Note: the PDK is modified. The flow below ran on IHP SG13G2 with a modified .lib file, in which the cells' delays, pin capacitances and power were randomly rescaled. The results are therefore not those of the original IHP SG13G2. The other PDK files (.lef, .gds, wire RC) are unchanged.

File: config.mk
export PLATFORM = ihp-sg13g2
export DESIGN_NAME = encoder_blk_sched
export DESIGN_NICKNAME = d
export VERILOG_FILES = /design/src/rtl/encoder_blk_sched.sv
export SDC_FILE = /design/constraint.sdc
export NUM_CORES = 1
export LEC_CHECK = 0
export BUFFER_PORTS_ARGS = -buffer_cell sg13g2_buf_2
export CAP_MARGIN = 5
export CORE_ASPECT_RATIO = 0.5
export CORE_MARGIN = 30
export CORE_UTILIZATION = 40
export DETAILED_ROUTE_END_ITERATION = 10
export LIB_FILES = /design/modified/sg13g2_stdcell_typ_1p20V_25C.lib
export PLACE_DENSITY = 0.77
export SLEW_MARGIN = 5
export SYNTH_ARGS = -nofsm -noshare
export SYNTH_HDL_FRONTEND = slang
export SYNTH_SLANG_ARGS = --single-unit
File: constraint.sdc
create_clock -name clk -period 1.72 [get_ports clk]
set_input_delay 0.344 -clock clk [delete_from_list [all_inputs] [get_ports clk]]
set_output_delay 0.344 -clock clk [all_outputs]
set_load 0.02 [all_outputs]
File: src/rtl/encoder_blk_sched.sv
`default_nettype none
// ============================================================================
// Module   : encoder_blk_sched
// Purpose  : Schedules encoder blocks. Pops one meta byte per block, validates
//            it, waits until the data FIFO holds a full block (132 or 768
//            bytes), pulses the encoder start and then waits for the encoder
//            to finish under a watchdog.
// Ports    : clk, reset                 - clock, async active-high reset
//            en                         - allow starting new blocks
//            meta_empty, meta_q         - meta FIFO status / output byte
//            meta_rdreq                 - meta FIFO pop (combinational)
//            data_usedw, data_full      - data FIFO fill level
//            computation_done           - encoder finished pulse
//            blk_ready, blk_size_sel    - encoder start pulse / block size
//            busy                       - scheduler not idle
//            meta_err, timeout_err      - error pulses
//            blk_count                  - completed block counter (wraps)
// Revision : 1.0 - initial release
// ============================================================================
module encoder_blk_sched #(
    parameter int USEDW_W     = 10,
    parameter int TIMEOUT_CYC = 20000,
    parameter int CNT_W       = 16
) (
    input  logic               clk,
    input  logic               reset,
    input  logic               en,
    input  logic               meta_empty,
    input  logic [7:0]         meta_q,
    input  logic [USEDW_W-1:0] data_usedw,
    input  logic               data_full,
    input  logic               computation_done,
    output logic               meta_rdreq,
    output logic               blk_ready,
    output logic               blk_size_sel,
    output logic               busy,
    output logic               meta_err,
    output logic               timeout_err,
    output logic [CNT_W-1:0]   blk_count
);

    localparam int WD_W  = (TIMEOUT_CYC > 2) ? $clog2(TIMEOUT_CYC) : 1;
    // Compare width must hold both the fill count and the 768-byte threshold.
    localparam int CMP_W = (USEDW_W > 10) ? USEDW_W : 10;

    localparam logic [2:0] c_st_idle      = 3'd0;
    localparam logic [2:0] c_st_meta_rd   = 3'd1;
    localparam logic [2:0] c_st_meta_chk  = 3'd2;
    localparam logic [2:0] c_st_wait_data = 3'd3;
    localparam logic [2:0] c_st_start     = 3'd4;
    localparam logic [2:0] c_st_run       = 3'd5;

    localparam logic [WD_W-1:0]  c_wd_last    = WD_W'(TIMEOUT_CYC - 1);
    localparam logic [CMP_W-1:0] c_need_small = CMP_W'(132);
    localparam logic [CMP_W-1:0] c_need_large = CMP_W'(768);

    logic [2:0]       r_state;
    logic [2:0]       w_state_nxt;
    logic [WD_W-1:0]  r_wd;
    logic             r_blk_size_sel;
    logic             r_blk_ready;
    logic             r_busy;
    logic             r_meta_err;
    logic             r_timeout_err;
    logic [CNT_W-1:0] r_blk_count;

    logic             w_meta_ok;
    logic [CMP_W-1:0] w_need;
    logic             w_data_avail;
    logic             w_wd_expired;

    logic             w_blk_ready_nxt;
    logic             w_busy_nxt;
    logic             w_meta_err_nxt;
    logic             w_timeout_err_nxt;
    logic             w_count_inc;
    logic             w_size_latch;

    // Only 0x00 and 0x01 are legal meta bytes.
    assign w_meta_ok    = (meta_q[7:1] == 7'd0);
    assign w_need       = r_blk_size_sel ? c_need_large : c_need_small;
    // data_usedw reads 0 when the FIFO is completely full, hence data_full.
    assign w_data_avail = data_full || (CMP_W'(data_usedw) >= w_need);
    assign w_wd_expired = (r_wd == c_wd_last);

    // ------------------------------------------------------------------------
    // State register
    // ------------------------------------------------------------------------
    always_ff @(posedge clk or posedge reset) begin
        if (reset) begin
            r_state <= c_st_idle;
        end else begin
            r_state <= w_state_nxt;
        end
    end

    // ------------------------------------------------------------------------
    // Next-state logic
    // ------------------------------------------------------------------------
    always_comb begin
        w_state_nxt = r_state;
        case (r_state)
            c_st_idle: begin
                if (en && !meta_empty) begin
                    w_state_nxt = c_st_meta_rd;
                end
            end
            // Meta byte appears on meta_q one cycle after the pop.
            c_st_meta_rd: begin
                w_state_nxt = c_st_meta_chk;
            end
            c_st_meta_chk: begin
                w_state_nxt = w_meta_ok ? c_st_wait_data : c_st_idle;
            end
            // en is deliberately ignored: a popped block is always finished.
            c_st_wait_data: begin
                if (w_data_avail) begin
                    w_state_nxt = c_st_start;
                end
            end
            c_st_start: begin
                w_state_nxt = c_st_run;
            end
            c_st_run: begin
                if (computation_done || w_wd_expired) begin
                    w_state_nxt = c_st_idle;
                end
            end
            default: begin
                w_state_nxt = c_st_idle;
            end
        endcase
    end

    // ------------------------------------------------------------------------
    // Output logic: next values of the registered outputs, plus the meta pop
    // which must be combinational so the FIFO sees it in the IDLE cycle.
    // ------------------------------------------------------------------------
    always_comb begin
        meta_rdreq        = !reset && (r_state == c_st_idle) && en && !meta_empty;
        w_blk_ready_nxt   = (w_state_nxt == c_st_start);
        w_busy_nxt        = (w_state_nxt != c_st_idle);
        w_meta_err_nxt    = (r_state == c_st_meta_chk) && !w_meta_ok;
        w_size_latch      = (r_state == c_st_meta_chk) && w_meta_ok;
        w_count_inc       = (r_state == c_st_run) && computation_done;
        // Done in the expiry cycle wins over the watchdog.
        w_timeout_err_nxt = (r_state == c_st_run) && !computation_done && w_wd_expired;
    end

    // ------------------------------------------------------------------------
    // Registered outputs and watchdog
    // ------------------------------------------------------------------------
    always_ff @(posedge clk or posedge reset) begin
        if (reset) begin
            r_blk_ready    <= 1'b0;
            r_busy         <= 1'b0;
            r_meta_err     <= 1'b0;
            r_timeout_err  <= 1'b0;
            r_blk_size_sel <= 1'b0;
            r_blk_count    <= '0;
            r_wd           <= '0;
        end else begin
            r_blk_ready   <= w_blk_ready_nxt;
            r_busy        <= w_busy_nxt;
            r_meta_err    <= w_meta_err_nxt;
            r_timeout_err <= w_timeout_err_nxt;
            if (w_size_latch) begin
                r_blk_size_sel <= meta_q[0];
            end
            if (w_count_inc) begin
                r_blk_count <= r_blk_count + CNT_W'(1);
            end
            // Watchdog reads 0 in START and k in the k-th RUN cycle, so the
            // expiry decision lands TIMEOUT_CYC-1 cycles after blk_ready.
            if (w_state_nxt == c_st_start) begin
                r_wd <= '0;
            end else if (w_state_nxt == c_st_run) begin
                r_wd <= r_wd + WD_W'(1);
            end
        end
    end

    assign blk_ready    = r_blk_ready;
    assign blk_size_sel = r_blk_size_sel;
    assign busy         = r_busy;
    assign meta_err     = r_meta_err;
    assign timeout_err  = r_timeout_err;
    assign blk_count    = r_blk_count;

endmodule
`default_nettype wire

File: ihp-sg13g2_excerpts/config.mk
# From ihp-sg13g2/config.mk (excerpt)
# The design's config.mk overrides what is set with ?=.
export DONT_USE_CELLS += \
sg13g2_lgcp_1 \
sg13g2_sighold \
sg13g2_slgcp_1 \
sg13g2_dfrbp_2
export MIN_ROUTING_LAYER    ?= Metal2
export MAX_ROUTING_LAYER    ?= Metal5
File: ihp-sg13g2_excerpts/tech.lef
# From ihp-sg13g2/lef/sg13g2_tech.lef (excerpt)
LAYER Metal2
  TYPE ROUTING ;
  DIRECTION VERTICAL ;
  PITCH 0.48 ;
  WIDTH 0.20 ;
END Metal2
LAYER Metal3
  TYPE ROUTING ;
  DIRECTION HORIZONTAL ;
  PITCH 0.42 ;
  WIDTH 0.20 ;
END Metal3
LAYER Metal4
  TYPE ROUTING ;
  DIRECTION VERTICAL ;
  PITCH 0.48 ;
  WIDTH 0.20 ;
END Metal4
LAYER Metal5
  TYPE ROUTING ;
  DIRECTION HORIZONTAL ;
  PITCH 0.42 ;
  WIDTH 0.20 ;
END Metal5
# From ihp-sg13g2/lef/sg13g2_stdcell.lef (excerpt)
SITE CoreSite
  CLASS CORE ;
  SIZE 0.48 BY 3.78 ;
END CoreSite
File: ihp-sg13g2_excerpts/setRC.tcl
# From ihp-sg13g2/setRC.tcl (excerpt)
# Resistance in kohm and capacitance in pF, per um of wire. Final timing uses extracted values instead.
set_layer_rc -layer Metal2 -resistance 2.53519E-03 -capacitance 1.69121E-04
set_layer_rc -layer Metal3 -resistance 1.54329E-03 -capacitance 1.82832E-04
set_layer_rc -layer Metal4 -resistance 6.31424E-04 -capacitance 1.66454E-04
set_layer_rc -layer Metal5 -resistance 6.84051E-04 -capacitance 8.57431E-05
set_wire_rc -signal -resistance 2.07259E-03 -capacitance 1.73072E-04
set_wire_rc -clock -resistance 2.48603E-03 -capacitance 1.44812E-04
File: ihp-sg13g2_excerpts/modified/cells.lib
/* Modified .lib (not the original IHP SG13G2 values) */
/* Excerpt of the modified library that the flow read. Cells: for some kinds of gate, the type with
   the most instances after synthesis (run 1). Some cells of the worst setup path after layout (run
   1) are included. Some of that path's arcs have their delay table, with only the index points near
   the path's slews and loads. Further tables are examples, with their first few index points only.
   Other cells, attributes and tables are omitted. */
/* /design/modified/sg13g2_stdcell_typ_1p20V_25C.lib (modified) */
library (sg13g2_stdcell_typ_1p20V_25C) {
  delay_model : table_lookup;
  capacitive_load_unit (1,pf);
  leakage_power_unit : "1pW";
  time_unit : "1ns";
  voltage_unit : "1V";
  nom_voltage : 1.2;
  power_lut_template (POWER_7x7ds1) {
    variable_1 : input_transition_time;
    variable_2 : total_output_net_capacitance;
  }
  lu_table_template (TIMING_DELAY_7x7ds1) {
    variable_1 : input_net_transition;
    variable_2 : total_output_net_capacitance;
  }
  power_lut_template (passive_POWER_7x1ds1) {
    variable_1 : input_transition_time;
  }
  cell (sg13g2_a21oi_1) {
    area : 9.072;
    cell_leakage_power : 234.678;
    pin (Y) {
      direction : "output";
      function : "!((A1*A2)+B1)";
      internal_power () {
        related_pin : "B1";
        rise_power (POWER_7x7ds1) {
          index_1 ("0.0186, 0.0966, 0.174");
          index_2 ("0.001, 0.0234");
          values ( \
            "0.00414499, 0.004972", \
            "0.00403512, 0.00451202", \
            "0.00431975, 0.00437053" \
          );
        }
      }
    }
    pin (A1) {
      direction : "input";
      capacitance : 0.00289336;
      rise_capacitance : 0.00286648;
      fall_capacitance : 0.00292024;
    }
    pin (A2) {
      direction : "input";
      capacitance : 0.00292751;
      rise_capacitance : 0.00297199;
      fall_capacitance : 0.00288303;
    }
    pin (B1) {
      direction : "input";
      capacitance : 0.00276316;
      rise_capacitance : 0.00283085;
      fall_capacitance : 0.00269548;
    }
  }
  cell (sg13g2_a21oi_2) {
    area : 14.5152;
    pin (Y) {
      direction : "output";
      function : "!((A1*A2)+B1)";
      timing () {
        related_pin : "A2";
        timing_sense : negative_unate;
        timing_type : combinational;
        cell_rise (TIMING_DELAY_7x7ds1) {
          index_1 ("0.0186, 0.0966");
          index_2 ("0.001, 0.0468");
          values ( \
            "0.0622144, 0.226582", \
            "0.0958293, 0.267004" \
          );
        }
      }
    }
    pin (A1) {
      direction : "input";
      capacitance : 0.00558052;
      rise_capacitance : 0.00552779;
      fall_capacitance : 0.00563324;
    }
    pin (A2) {
      direction : "input";
      capacitance : 0.00583707;
      rise_capacitance : 0.00592451;
      fall_capacitance : 0.00574963;
    }
    pin (B1) {
      direction : "input";
      capacitance : 0.00541451;
      rise_capacitance : 0.00555038;
      fall_capacitance : 0.00527862;
    }
  }
  cell (sg13g2_and2_1) {
    area : 9.072;
    cell_leakage_power : 342.649;
    pin (X) {
      direction : "output";
      function : "(A*B)";
      timing () {
        related_pin : "A";
        timing_sense : positive_unate;
        timing_type : combinational;
        cell_rise (TIMING_DELAY_7x7ds1) {
          index_1 ("0.0186, 0.0966, 0.174");
          index_2 ("0.001, 0.0234");
          values ( \
            "0.0775681, 0.158046", \
            "0.11523, 0.196847", \
            "0.139945, 0.222528" \
          );
        }
      }
    }
    pin (A) {
      direction : "input";
      capacitance : 0.00233916;
      rise_capacitance : 0.00234082;
      fall_capacitance : 0.00233748;
    }
    pin (B) {
      direction : "input";
      capacitance : 0.00233323;
      rise_capacitance : 0.00238234;
      fall_capacitance : 0.00228412;
    }
  }
  cell (sg13g2_buf_1) {
    area : 7.2576;
    pin (X) {
      direction : "output";
      function : "A";
      timing () {
        related_pin : "A";
        timing_sense : positive_unate;
        timing_type : combinational;
        cell_fall (TIMING_DELAY_7x7ds1) {
          index_1 ("0.0966, 0.174, 0.3294");
          index_2 ("0.001, 0.0234, 0.039");
          values ( \
            "0.1154, 0.191884, 0.239065", \
            "0.142318, 0.220676, 0.268005", \
            "0.179179, 0.262695, 0.309895" \
          );
        }
      }
    }
    pin (A) {
      direction : "input";
      capacitance : 0.00287451;
      rise_capacitance : 0.00291177;
      fall_capacitance : 0.00283724;
    }
  }
  cell (sg13g2_buf_2) {
    area : 9.072;
    cell_leakage_power : 297.734;
    pin (X) {
      direction : "output";
      function : "A";
    }
    pin (A) {
      direction : "input";
      capacitance : 0.00332646;
      rise_capacitance : 0.00338201;
      fall_capacitance : 0.00327091;
    }
  }
  cell (sg13g2_dfrbpq_1) {
    area : 48.9888;
    cell_leakage_power : 1056.77;
    pin (Q) {
      direction : "output";
      function : "IQ";
    }
    pin (CLK) {
      direction : "input";
      capacitance : 0.00293586;
      rise_capacitance : 0.00314751;
      fall_capacitance : 0.00268893;
      internal_power () {
        rise_power (passive_POWER_7x1ds1) {
          index_1 ("0.0186, 0.0966, 0.174");
          values ( \
            "0.0214308, 0.0206814, 0.0207326" \
          );
        }
      }
    }
    pin (D) {
      direction : "input";
      capacitance : 0.0015048;
      rise_capacitance : 0.0014941;
      fall_capacitance : 0.0015155;
    }
    pin (RESET_B) {
      direction : "input";
      capacitance : 0.00539186;
      rise_capacitance : 0.00540239;
      fall_capacitance : 0.00538308;
    }
    ff (IQ,IQN) {
      clear : "RESET_B'";
      clocked_on : "CLK";
      next_state : "D";
    }
  }
  cell (sg13g2_dfrbpq_2) {
    area : 50.8032;
    pin (Q) {
      direction : "output";
      function : "IQ";
      timing () {
        related_pin : "CLK";
        timing_sense : non_unate;
        timing_type : rising_edge;
        cell_rise (TIMING_DELAY_7x7ds1) {
          index_1 ("0.0186, 0.0966");
          index_2 ("0.001, 0.0468, 0.078");
          values ( \
            "0.288064, 0.411501, 0.486423", \
            "0.352648, 0.47607, 0.550935" \
          );
        }
      }
    }
    pin (CLK) {
      direction : "input";
      capacitance : 0.0029458;
      rise_capacitance : 0.00315781;
      fall_capacitance : 0.00269845;
    }
    pin (D) {
      direction : "input";
      capacitance : 0.00150868;
      rise_capacitance : 0.00149813;
      fall_capacitance : 0.00151923;
    }
    pin (RESET_B) {
      direction : "input";
      capacitance : 0.00543856;
      rise_capacitance : 0.00544954;
      fall_capacitance : 0.00542942;
    }
    ff (IQ,IQN) {
      clear : "RESET_B'";
      clocked_on : "CLK";
      next_state : "D";
    }
  }
  cell (sg13g2_inv_1) {
    area : 5.4432;
    cell_leakage_power : 120.966;
    pin (Y) {
      direction : "output";
      function : "!(A)";
      timing () {
        related_pin : "A";
        timing_sense : negative_unate;
        timing_type : combinational;
        cell_rise (TIMING_DELAY_7x7ds1) {
          index_1 ("0.0186, 0.0966");
          index_2 ("0.001, 0.0234");
          values ( \
            "0.0283793, 0.117158", \
            "0.0549701, 0.175783" \
          );
        }
      }
    }
    pin (A) {
      direction : "input";
      capacitance : 0.00278143;
      rise_capacitance : 0.00283162;
      fall_capacitance : 0.00273124;
    }
  }
  cell (sg13g2_mux2_1) {
    area : 18.144;
    cell_leakage_power : 445.874;
    pin (X) {
      direction : "output";
      function : "(!S*A0)+(S*A1)";
      timing () {
        related_pin : "A0";
        timing_sense : positive_unate;
        timing_type : combinational;
        cell_rise (TIMING_DELAY_7x7ds1) {
          index_1 ("0.0186, 0.0966");
          index_2 ("0.001, 0.0234, 0.039");
          values ( \
            "0.099536, 0.188509, 0.244435", \
            "0.144279, 0.233672, 0.289719" \
          );
        }
      }
    }
    pin (A0) {
      direction : "input";
      capacitance : 0.00342008;
      rise_capacitance : 0.0034723;
      fall_capacitance : 0.00336784;
    }
    pin (A1) {
      direction : "input";
      capacitance : 0.00354807;
      rise_capacitance : 0.00360009;
      fall_capacitance : 0.00349605;
    }
    pin (S) {
      direction : "input";
      capacitance : 0.00621188;
      rise_capacitance : 0.00626881;
      fall_capacitance : 0.00615496;
    }
  }
  cell (sg13g2_nand2_1) {
    area : 7.2576;
    cell_leakage_power : 229.925;
    pin (Y) {
      direction : "output";
      function : "!(A*B)";
    }
    pin (A) {
      direction : "input";
      capacitance : 0.00363627;
      rise_capacitance : 0.00368883;
      fall_capacitance : 0.00358372;
    }
    pin (B) {
      direction : "input";
      capacitance : 0.00375243;
      rise_capacitance : 0.003901;
      fall_capacitance : 0.00360385;
    }
  }
  cell (sg13g2_nand2b_1) {
    area : 9.072;
    pin (Y) {
      direction : "output";
      function : "!(!A_N*B)";
      timing () {
        related_pin : "B";
        timing_sense : negative_unate;
        timing_type : combinational;
        cell_fall (TIMING_DELAY_7x7ds1) {
          index_1 ("0.0186, 0.0966");
          index_2 ("0.001, 0.0234");
          values ( \
            "0.0446694, 0.156357", \
            "0.0721795, 0.1982" \
          );
        }
      }
    }
    pin (A_N) {
      direction : "input";
      capacitance : 0.00282515;
      rise_capacitance : 0.00286285;
      fall_capacitance : 0.00278745;
    }
    pin (B) {
      direction : "input";
      capacitance : 0.00381197;
      rise_capacitance : 0.00396107;
      fall_capacitance : 0.00366287;
    }
  }
  cell (sg13g2_nor2_1) {
    area : 7.2576;
    cell_leakage_power : 211.455;
    pin (Y) {
      direction : "output";
      function : "!(A+B)";
    }
    pin (A) {
      direction : "input";
      capacitance : 0.0031319;
      rise_capacitance : 0.00310255;
      fall_capacitance : 0.00316126;
    }
    pin (B) {
      direction : "input";
      capacitance : 0.00300663;
      rise_capacitance : 0.00308255;
      fall_capacitance : 0.0029307;
    }
  }
  cell (sg13g2_nor3_1) {
    area : 9.072;
    pin (Y) {
      direction : "output";
      function : "!(A+B+C)";
      timing () {
        related_pin : "C";
        timing_sense : negative_unate;
        timing_type : combinational;
        cell_rise (TIMING_DELAY_7x7ds1) {
          index_1 ("0.0186, 0.0966");
          index_2 ("0.001, 0.0234, 0.039");
          values ( \
            "0.0648646, 0.301966, 0.46317", \
            "0.094315, 0.336678, 0.498515" \
          );
        }
      }
    }
    pin (A) {
      direction : "input";
      capacitance : 0.00310131;
      rise_capacitance : 0.00305923;
      fall_capacitance : 0.00314337;
    }
    pin (B) {
      direction : "input";
      capacitance : 0.00311293;
      rise_capacitance : 0.00310303;
      fall_capacitance : 0.00312284;
    }
    pin (C) {
      direction : "input";
      capacitance : 0.00298572;
      rise_capacitance : 0.00306547;
      fall_capacitance : 0.00290598;
    }
  }
  cell (sg13g2_o21ai_1) {
    area : 9.072;
    cell_leakage_power : 276.075;
    pin (Y) {
      direction : "output";
      function : "!((A1+A2)*B1)";
      timing () {
        related_pin : "A1";
        timing_sense : negative_unate;
        timing_type : combinational;
        cell_fall (TIMING_DELAY_7x7ds1) {
          index_1 ("0.0966, 0.174, 0.3294");
          index_2 ("0.001, 0.0234, 0.039");
          values ( \
            "0.0732122, 0.176555, 0.241735", \
            "0.089886, 0.206298, 0.274053", \
            "0.11147, 0.254549, 0.329951" \
          );
        }
      }
    }
    pin (A1) {
      direction : "input";
      capacitance : 0.00316926;
      rise_capacitance : 0.00325633;
      fall_capacitance : 0.00308218;
    }
    pin (A2) {
      direction : "input";
      capacitance : 0.00314016;
      rise_capacitance : 0.00331589;
      fall_capacitance : 0.00296444;
    }
    pin (B1) {
      direction : "input";
      capacitance : 0.00301705;
      rise_capacitance : 0.00310164;
      fall_capacitance : 0.00293246;
    }
  }
  cell (sg13g2_or3_1) {
    area : 12.7008;
    cell_leakage_power : 198.734;
    pin (X) {
      direction : "output";
      function : "(A+B+C)";
      timing () {
        related_pin : "B";
        timing_sense : positive_unate;
        timing_type : combinational;
        cell_fall (TIMING_DELAY_7x7ds1) {
          index_1 ("0.0186, 0.0966");
          index_2 ("0.001, 0.0234");
          values ( \
            "0.220344, 0.349322", \
            "0.268788, 0.398226" \
          );
        }
      }
    }
    pin (A) {
      direction : "input";
      capacitance : 0.00342438;
      rise_capacitance : 0.00343835;
      fall_capacitance : 0.00341043;
    }
    pin (B) {
      direction : "input";
      capacitance : 0.00333647;
      rise_capacitance : 0.00338498;
      fall_capacitance : 0.00328796;
    }
    pin (C) {
      direction : "input";
      capacitance : 0.00317207;
      rise_capacitance : 0.00329919;
      fall_capacitance : 0.00304495;
    }
  }
  cell (sg13g2_xnor2_1) {
    area : 14.5152;
    cell_leakage_power : 297.994;
    pin (Y) {
      direction : "output";
      function : "!(A^B)";
      timing () {
        related_pin : "A";
        timing_sense : non_unate;
        timing_type : combinational;
        cell_rise (TIMING_DELAY_7x7ds1) {
          index_1 ("0.0186, 0.0966");
          index_2 ("0.001, 0.0234, 0.039");
          values ( \
            "0.0930173, 0.31877, 0.472553", \
            "0.140114, 0.373777, 0.528183" \
          );
        }
      }
      internal_power () {
        related_pin : "B";
        rise_power (POWER_7x7ds1) {
          index_1 ("0.0186, 0.0966");
          index_2 ("0.001, 0.0234");
          values ( \
            "0.0109774, 0.0109318", \
            "0.0105121, 0.0107297" \
          );
        }
      }
    }
    pin (A) {
      direction : "input";
      capacitance : 0.00607153;
      rise_capacitance : 0.00610738;
      fall_capacitance : 0.00603569;
    }
    pin (B) {
      direction : "input";
      capacitance : 0.00549537;
      rise_capacitance : 0.00551838;
      fall_capacitance : 0.00547237;
    }
  }
}
Results with the modified .lib:
# Yosys cells after proc, flatten, opt, wreduce, memory -nomap -nowiden
# Cells that the tools add are included.
classes:
  magnitude_cmp: 1
  n_addsub: 2
  reduce_logical: 19
  n_eq_ne: 8
  mux: 8
op_table:
  columns: ["cell", "n"]
  rows:
  - ["two-way mux 15 bit", 2]
  - ["case mux 3 bit (6 select lines)", 1]
  - ["adder 16 x 1 -> 16 bit, second input constant", 1]
  - ["adder 15 x 1 -> 15 bit, second input constant", 1]
  - ["equality test 15 bit, second input constant", 1]
  - ["equality test 3 bit, second input constant", 4]
  - ["greater-or-equal comparator 10 bit", 1]
  - ["two-way mux 10 bit", 1]
  - ["logical AND 1 bit", 9]
  - ["two-way mux 3 bit", 3]
  - ["zero test 7 bit", 1]
  - ["equality test 3 x 2 -> 1 bit, second input constant", 2]
  - ["zero test 1 bit", 4]
  - ["equality test 3 x 1 -> 1 bit, second input constant", 1]
  - ["zero test 3 bit", 1]
  - ["nonzero test 3 bit", 1]
  - ["logical OR 1 bit", 2]
  - ["two-way mux 2 bit", 1]
  - ["nonzero test 2 bit", 1]
totals:
  output_inout_bits: 22
  input_bits: 24
  register_bits: 39
  wordCells: 46

# Logic depth before layout (Yosys ltp)
# Gate-level depths: netlist (run 1).
logic_depth:
  depth_word: 8
  depth_mapped: 6
  ltp_nobuf: 5

# Worst setup path before layout (run 1)
# OpenSTA, ideal clock, no wires.
synth_timing:
  kind: "reg-to-reg"
  start: "reg r_blk_count[0] (netlist: blk_count[0])"
  end: "reg r_blk_count[15] (netlist: blk_count[15])"
  arrival_time_ns: 1.592
  setup_time_ns: 0.241
  setup_slack_ns: -0.113
  required_ns: 1.479
  path_stages_with_launch: 6
  synth_period_minus_slack_ns: 1.833
  cell_sequence: "dfrbpq_1 -> nand3b_1 -> or3_2 -> nor3_2 -> nand4_1 -> xnor2_1"
synth_between:
  elab_chain_cells: 1
synth_rtl:
  columns: ["element", "line_no", "source"]
  rows:
  - ["start, declared", "65", "logic [CNT_W-1:0] r_blk_count;"]
  - ["start signal, assigned", "171", "r_blk_count <= r_blk_count + CNT_W'(1);"]
  - ["adder 16 x 1 -> 16 bit", "171", null]
# Every way passes these cells.
# A chain may end at the register's enable or synchronous reset.

# Final worst setup path (run 1)
layout_timing:
  start: "reg r_state[2]"
  end: "reg r_wd[11]"
layout_between:
  elab_chain_cells: 4
  elab_cells_between_ends: 14
  cone_classes: "eq/ne (7); mux (5); reduce/logical (2)"
layout_rtl:
  columns: ["element", "line_no", "source"]
  rows:
  - ["start, declared", "57", "logic [2:0] r_state;"]
  - ["start signal, assigned", "91", "r_state <= c_st_idle;"]
  - ["start signal, assigned", "93", "r_state <= w_state_nxt;"]
  - ["equality test 3 bit (tied with other cells)", "102", "case (r_state)"]
  - ["case mux 3 bit (6 select lines) *", "102", null]
  - ["equality test 3 bit (on tied branches)", "175, 177", null]
  - ["two-way mux 15 bit / nonzero test 2 bit (equally long branches)", null, null]
  - ["end signal, assigned", "178", "r_wd <= r_wd + WD_W'(1);"]
  - ["end, declared", "59", "logic [WD_W-1:0] r_wd;"]
# Every way passes the cells marked *; elsewhere a longest branch is shown, timed or not.

# Cells and area after synthesis (run 1), for the excerpt's cell types
synth_cell_usage:
  columns: ["lib_cell", "n", "total_area_um2"]
  rows:
  - ["dfrbpq_1", 39, 1910.6]
  - ["a21oi_1", 20, 181.4]
  - ["nand2_1", 19, 137.9]
  - ["nor2_1", 17, 123.4]
  - ["xnor2_1", 15, 217.7]
  - ["inv_1", 13, 70.8]
  - ["nor3_1", 10, 90.7]
  - ["o21ai_1", 10, 90.7]
  - ["nand2b_1", 8, 72.6]
  - ["mux2_1", 7, 127.0]
  - ["and2_1", 5, 45.4]
  - ["or3_1", 4, 50.8]
  - ["a21oi_2", 1, 14.5]
  - ["buf_2", 1, 9.1]
  - ["buf_1", 1, 7.3]
  - ["other types (14)", 40, 482.6]
  - ["all cells", 210, 3632.4]

# Cell delays on the worst setup path of the routed design (run 1)
# Extracted parasitics: loads include the wires, and delays are computed at the effective capacitance, not at the whole load.
layout_path_start:
  kind: "reg-to-reg"
  launch_clock_arrival_ns: 0.3462
layout_path_arcs:
  columns: ["lib_cell", "arc", "edges", "wire_delay_in_ns", "input_transition_ns", "load_pF", "cell_delay_ns", "t_out_ns"]
  rows:
  - ["dfrbpq_2", "CLK to Q", "rise to rise", 0.0000, 0.0665, 0.0153, 0.3662, 0.7124]
  - ["nand2b_1", "B to Y", "rise to fall", 0.0001, 0.0759, 0.0199, 0.1677, 0.8803]
  - ["buf_1", "A to X", "fall to fall", 0.0002, 0.1513, 0.0076, 0.1572, 1.0378]
  - ["nor3_1", "C to Y", "fall to rise", 0.0000, 0.0490, 0.0055, 0.1239, 1.1618]
  - ["o21ai_1", "A1 to Y", "rise to fall", 0.0001, 0.1279, 0.0090, 0.1188, 1.2806]
  - ["buf_2", "A to X", "fall to fall", 0.0001, 0.0791, 0.0308, 0.1749, 1.4556]
  - ["or3_1", "B to X", "fall to fall", 0.0006, 0.0809, 0.0105, 0.3138, 1.7699]
  - ["a21oi_2", "A2 to Y", "fall to rise", 0.0002, 0.0957, 0.0060, 0.1140, 1.8840]
layout_capture:
  arrival_time_ns: 1.8841
  required_ns: 1.8453
  setup_slack_ns: -0.0388

Results with the modified .lib:
==> flow_summary.yaml, run 1 <==
grt:
  grtUsageTotal_pct: 4.243
  grt_pass1_vias: 1844
  antenna_found_initial: 0
  grt-ovfl-total: 0
  grt_max_degree: 9
  grt_pass1_wl_mm: 11.96
critical_path:
  end_kind: "flop"
  crit_path_max_incr_delay_ns: 0.37
  path_buf_inv: 2
  required_ns: 1.85
  cp_max_fo: 7
  cp_slowest_cell: "dfrbpq_2"
  critPathLaunchType: "flop"
  arrival_ns: 1.88
  crit_family: "simple AND/OR/NAND/NOR gates"
  critical_path_class: "flop to flop"
  crit_chain: "nand2b_1 -> buf_1 -> nor3_1 -> o21ai_1 -> buf_2 -> or3_1 -> a21oi_2"
logic_synthesis:
  netlist_instances: 210
  avgSynthCellArea_sq_um: 17.30
  seq_area_frac_synth_pct: 52.60
  syn_nets: 234
  yosysWarnings: 1
  ys_ff_latch: 39
  synth_cell_types: 29
  synthesis.area_sq_um: 3632
  synth-main-ff-cell: "dfrbpq_1"
route:
  post_drt_wl_per_cell_microns: 23.92
  viasPerCell: 5.719
  postRouteAntennaNets: 0
  drt_iter0_drc: 117
  vias: 1853
  dr.pass1.iters: 4
  drc_errors: 0
  drt_wl_total_mm: 7.751
clock_tree:
  cts_made_buffers: 9
  clkTransAtPathRegs_ns: 0.07
  cts_tree: "done"
  numClockSinks: 39
  cts_max_level: 3
  cts-root-buf: "buf_4"
  clk-insertion-delay-late_ns: 0.35
  cts_buffer_depth: 2
place:
  dp_slack_ns: -0.09939
  port_buffers: 43
  hpwl_mm: 6.101
  routabilityCongestion: 0.4998
floorplanning:
  die_y_microns: 127.4
  die_w_microns: 194.8
  tap_cells: 0
  die-area_sq_um: 24810
  initial_utilization_pct: 42.06
  boundaryPins: 46
  core_area_sq_um: 8637
  rows: 17
power_and_ir_drop:
  power.total_w: 0.004448
  vdd_drop_max_mv: 41.96
  p_leak_nw: 558.8
  p_per_area_nw_per_um2: 939.3
sta:
  final.min_clock_period_ns: 1.759
  drv_fanout: 0
  finalHoldViolCount: 0
  skew_ns: 0.01221
  slew-limit-headroom_pct: 87.13
  finalCritPeriodShare_pct: 102.3
  layout_setup_ws_ns: -0.03885
  rsz0062_at_grt: "true"
  worst_pin_slew_ns: 0.3226
  max_freq_mhz: 568.6
  finalMaxSlewViolations: 0
  setup_violations: 9
outcome:
  outcome: "complete, but fails checks"
  violations: "setup timing"
cells_and_area:
  area_growth_pct: 30.37
  nets: 343
  num_antenna_cells: 0
  drive_gt1_share_pct: 29.63
  n_fill_cell: 463
flow_run:
  drv_cap: 0
hold_path:
  hold_path.class: "primary input to flop"
-- kinds of logic (layout without fill, tap and decap cells) --
family | Yosys count | after routing | synth area share [%]
simple gates | 92 | 92 | 23.38
flops | 39 | 39 | 52.60
compound gates | 36 | 36 | 9.740
xor+xnor | 21 | 21 | 8.392
buf+inv | 15 | 129 | 2.398
mux | 7 | 7 | 3.497
-- routing by layer --
layer / up-vias / global-route usage (%) / wire (microns)
Metal2: 842 / 12.24 / 4756
Metal5: - / 0 / 0
Metal4: 0 / 0 / 199
Metal1: 980 / - / -
Metal3: 31 / 5.628 / 2795
-- through the flow --
stage,util [%],instances,setup TNS (ns),area [sq um],hold WS [ns]
final,54.83,324,-0.1365,4736,0.2833
after global placement,50.38,295,-0.1997,4351,0.4853
after global routing,54.83,324,-2.650,4736,0.2528
after CTS,53.40,318,-0.2071,4612,0.2618
after detailed placement,50.38,295,-0.8857,4351,0.5130
after floorplan,-,210,0,3645,0.4727
-- Yosys cell counts, types with 5 or more instances --
| library cell | number | share of area [%] |
|---|---|---|
| a21oi_1 | 20 | 5.0 |
| and2_1 | 5 | 1.2 |
| dfrbpq_1 | 39 | 53 |
| inv_1 | 13 | 1.9 |
| mux2_1 | 7 | 3.5 |
| nand2_1 | 19 | 3.8 |
| nand2b_1 | 8 | 2.0 |
| nand3_1 | 8 | 2.0 |
| nor2_1 | 17 | 3.4 |
| nor3_1 | 10 | 2.5 |
| o21ai_1 | 10 | 2.5 |
| xnor2_1 | 15 | 6.0 |
| xor2_1 | 6 | 2.4 |
-- sequential cells by signal, indices dropped and copies added (netlist names) --
name,flops
blk_count,16
r_wd,15
r_state,3
blk_ready,1
blk_size_sel,1
busy,1
meta_err,1
timeout_err,1
-- final timing paths --
check	end	start	slack, ns	cells past startpoint
setup reg to reg	r_wd[11]$_DFFE_PP0P_	r_state[2]$_DFF_PP0_	-0.04	7
setup / recovery	r_wd[11]$_DFFE_PP0P_	r_state[2]$_DFF_PP0_	-0.04	7
min in group asynchronous	timeout_err$_DFF_PP0_	reset	0.44	2
max in group asynchronous	blk_ready$_DFF_PP0_	reset	0.76	4
hold reg to reg	blk_count[15]$_DFFE_PP0P_	blk_count[15]$_DFFE_PP0P_	0.54	1
hold / removal	blk_size_sel$_DFFE_PP0P_	meta_q[0]	0.28	2
-- repair_timing --
item,in CTS,in global routing
setup buffers,7,6
resized for setup,15,14
hold buffers,0,0
endpoints found under the setup margin,15,26
pin swaps,3,12
hold endpoints to repair,0,0
-- power by group --
| group | internal [W] | switching (W) | total (W) |
|---|---|---|---|
| clock network | 0.000250 | 0.000225 | 0.000476 |
| registers | 0.00291 | 0.0000853 | 0.00299 |
| logic | 0.000499 | 0.000481 | 0.000980 |
-- area by class of cell --
type	count	area [sq um]	share of cell area, %
inverters	13	79.83	1.686
multi-input cells	156	1702	35.94
clock buffers	10	139.7	2.950
flip-flops and latches	39	1936	40.88
clock inverters	6	32.66	0.6897
repair buffers	100	845.5	17.85
-- worst reg2reg max path: stages (launching register included) --
cell	delay (ns)
dfrbpq_2	0.37
nand2b_1	0.17
buf_1	0.16
nor3_1	0.12
o21ai_1	0.12
buf_2	0.17
or3_1	0.31
a21oi_2	0.11
-- placed cells by master (no fill, tap or decap), drive strengths merged --
cell / n
dfrbpq: 39
nor2b: 4
nor4: 5
nand3b: 1
xor2: 6
or3: 5
a221oi: 2
buf: 110
xnor2: 15
nor3: 11
and2: 5
nand3: 8
and4: 2
nand2b: 8
mux2: 7
nor2: 17
a21oi: 21
a21o: 3
or4: 2
o21ai: 10
inv: 19
nand4: 4
nand2: 19
or2: 1
Note: power is estimated with default switching activity, not from simulation.
==> run 2, diff against run 1 <==
Settings changed: GPL_TIMING_DRIVEN from default to 0.
Results with the modified .lib:
==> flow_summary.yaml, run 2 (synthesis gave the netlist of run 1 again) <==
outcome:
  outcome: "complete, but fails checks"
  violations: "setup timing"
sta:
  finalHoldViolCount: 0
  layout_setup_ws_ns: -0.09150
  final.min_clock_period_ns: 1.812
  skew_ns: 0.01371
  worst_pin_slew_ns: 0.4273
  rsz0062_at_grt: "true"
  finalCritPeriodShare_pct: 105.3
  drv_fanout: 0
  setup-tns-final_ns: -1.406
  setup_violations: 25
  holdWs_ns: 0.2986
  finalMaxSlewViolations: 0
  max_freq_mhz: 552.0
  slew-limit-headroom_pct: 82.96
cells_and_area:
  seq_area_sq_um: 1936
  multi_input_area_sq_um: 1744
  num_antenna_cells: 0
  layout_commonest_cell: "buf_2"
  area_growth_pct: 29.97
  largest_reg_flops: 16
  nets: 327
  drive_gt1_share_pct: 35.71
  mostFrequentLayoutCells: "buf_2, buf_1, dfrbpq_1"
  n_fill_cell: 449
clock_tree:
  numClockSinks: 39
  clkTransAtPathRegs_ns: 0.06
  cts_max_level: 3
  cts_tree: "done"
  cts-root-buf: "buf_4"
  cts_buffer_depth: 2
  clk-insertion-delay-late_ns: 0.35
  cts_made_buffers: 9
  hold_buffers: 0
critical_path:
  critPathLaunchType: "flop"
  critical_path_class: "flop to flop"
  path_buf_inv: 1
  cp_max_fo: 8
  arrival_ns: 1.94
  required_ns: 1.85
  end_kind: "flop"
  crit_family: "simple AND/OR/NAND/NOR gates"
  cp_slowest_cell: "dfrbpq_2"
  crit_path_max_incr_delay_ns: 0.38
  crit_chain: "buf_8 -> nand2b_1 -> or2_1 -> a21oi_2 -> mux2_1 -> a21oi_1"
place:
  hpwl_mm: 5.549
  dp_slack_ns: -0.4604
  port_buffers: 43
  routabilityCongestion: 0.4990
floorplanning:
  initial_utilization_pct: 42.06
  rows: 17
  tap_cells: 0
  boundaryPins: 46
  die-area_sq_um: 24810
  die_w_microns: 194.8
  core_area_sq_um: 8637
  die_y_microns: 127.4
route:
  drt_iter0_drc: 179
  viasPerCell: 6.065
  dr.pass1.iters: 4
  postRouteAntennaNets: 0
  drt_wl_total_mm: 8.163
  post_drt_wl_per_cell_microns: 26.50
  vias: 1868
  drc_errors: 0
power_and_ir_drop:
  p_leak_nw: 570.0
  p_per_area_nw_per_um2: 951.1
  vdd_drop_max_mv: 11.57
grt:
  grt_pass1_wl_mm: 11.89
  grt_max_degree: 9
  grtUsageTotal_pct: 4.243
  grt_pass1_vias: 1768
  grt-ovfl-total: 0
  antenna_found_initial: 0
hold_path:
  hold_path.class: "primary input to flop"
flow_run:
  drv_cap: 0
[run 2: changes by cell type in the layout (fill, tap and decap cells not counted), sizes merged]
cell  delta
buf     -16
[run 2: what timing repair did]
action | 4_1_cts | 5_1_grt
setup endpoints to repair | 31 | 31
resized for setup | 40 | 18
pin swaps | 24 | 14
cloned | 0 | 0
setup buffers | 22 | 9
[run 2: metal layers]
layer | routed length, microns | vias to the layer above | share of wire, % | global-route usage [%]
Metal1 | - | 946 | - | -
Metal2 | 4700 | 849 | 58 | 12.13
Metal3 | 3031 | 73 | 37 | 5.710
Metal4 | 431 | 0 | 5.3 | 0
Metal5 | 0 | - | 0 | 0
[run 2: per-stage QoR]
stage,utilization [%],cell area [sq um],instances,total power (W)
detailed placement,47.65,4115,264,0.003750
global placement,46.72,4035,253,0.003703
finish,54.66,4721,308,0.004490
CTS,53.13,4589,300,0.004391
global route,54.66,4721,308,0.004617
floorplan,-,3645,210,0.003554
[run 2: area by class of cell]
type                    instances  share of cell area (%)
flip-flops and latches         39                   41.01
multi-input cells             156                   36.93
repair buffers                 83                   16.26
clock buffers                  10                   2.959
inverters                      13                   1.653
clock inverters                 6                  0.6918
plain buffers                   1                  0.4996
[run 2: power breakdown]
part / internal, W / switching [W] / total [W]
clock network: 0.000251 / 0.000231 / 0.000482
logic: 0.000511 / 0.000482 / 0.000992
registers: 0.00290 / 0.000112 / 0.00302
[run 2: worst reg2reg max path: stages, from the launching register on]
cell and delay, ns:
dfrbpq_2 0.38, buf_8 0.15, nand2b_1 0.12, or2_1 0.32
a21oi_2 0.27, mux2_1 0.28, a21oi_1 0.08
[run 2: final timing paths]
check / start / endpoint / slack, ns / depth (start not counted)
max in group asynchronous: reset / r_wd[4]$_DFFE_PP0P_ / 0.58 / 4
min: meta_q[0] / blk_size_sel$_DFFE_PP0P_ / 0.30 / 2
max reg2reg: r_state[0]$_DFF_PP0_ / r_wd[1]$_DFFE_PP0P_ / -0.09 / 6
max: r_state[0]$_DFF_PP0_ / r_wd[1]$_DFFE_PP0P_ / -0.09 / 6
min in group asynchronous: reset / blk_count[3]$_DFFE_PP0P_ / 0.61 / 3
min reg2reg: r_state[2]$_DFF_PP0_ / r_state[1]$_DFF_PP0_ / 0.49 / 1
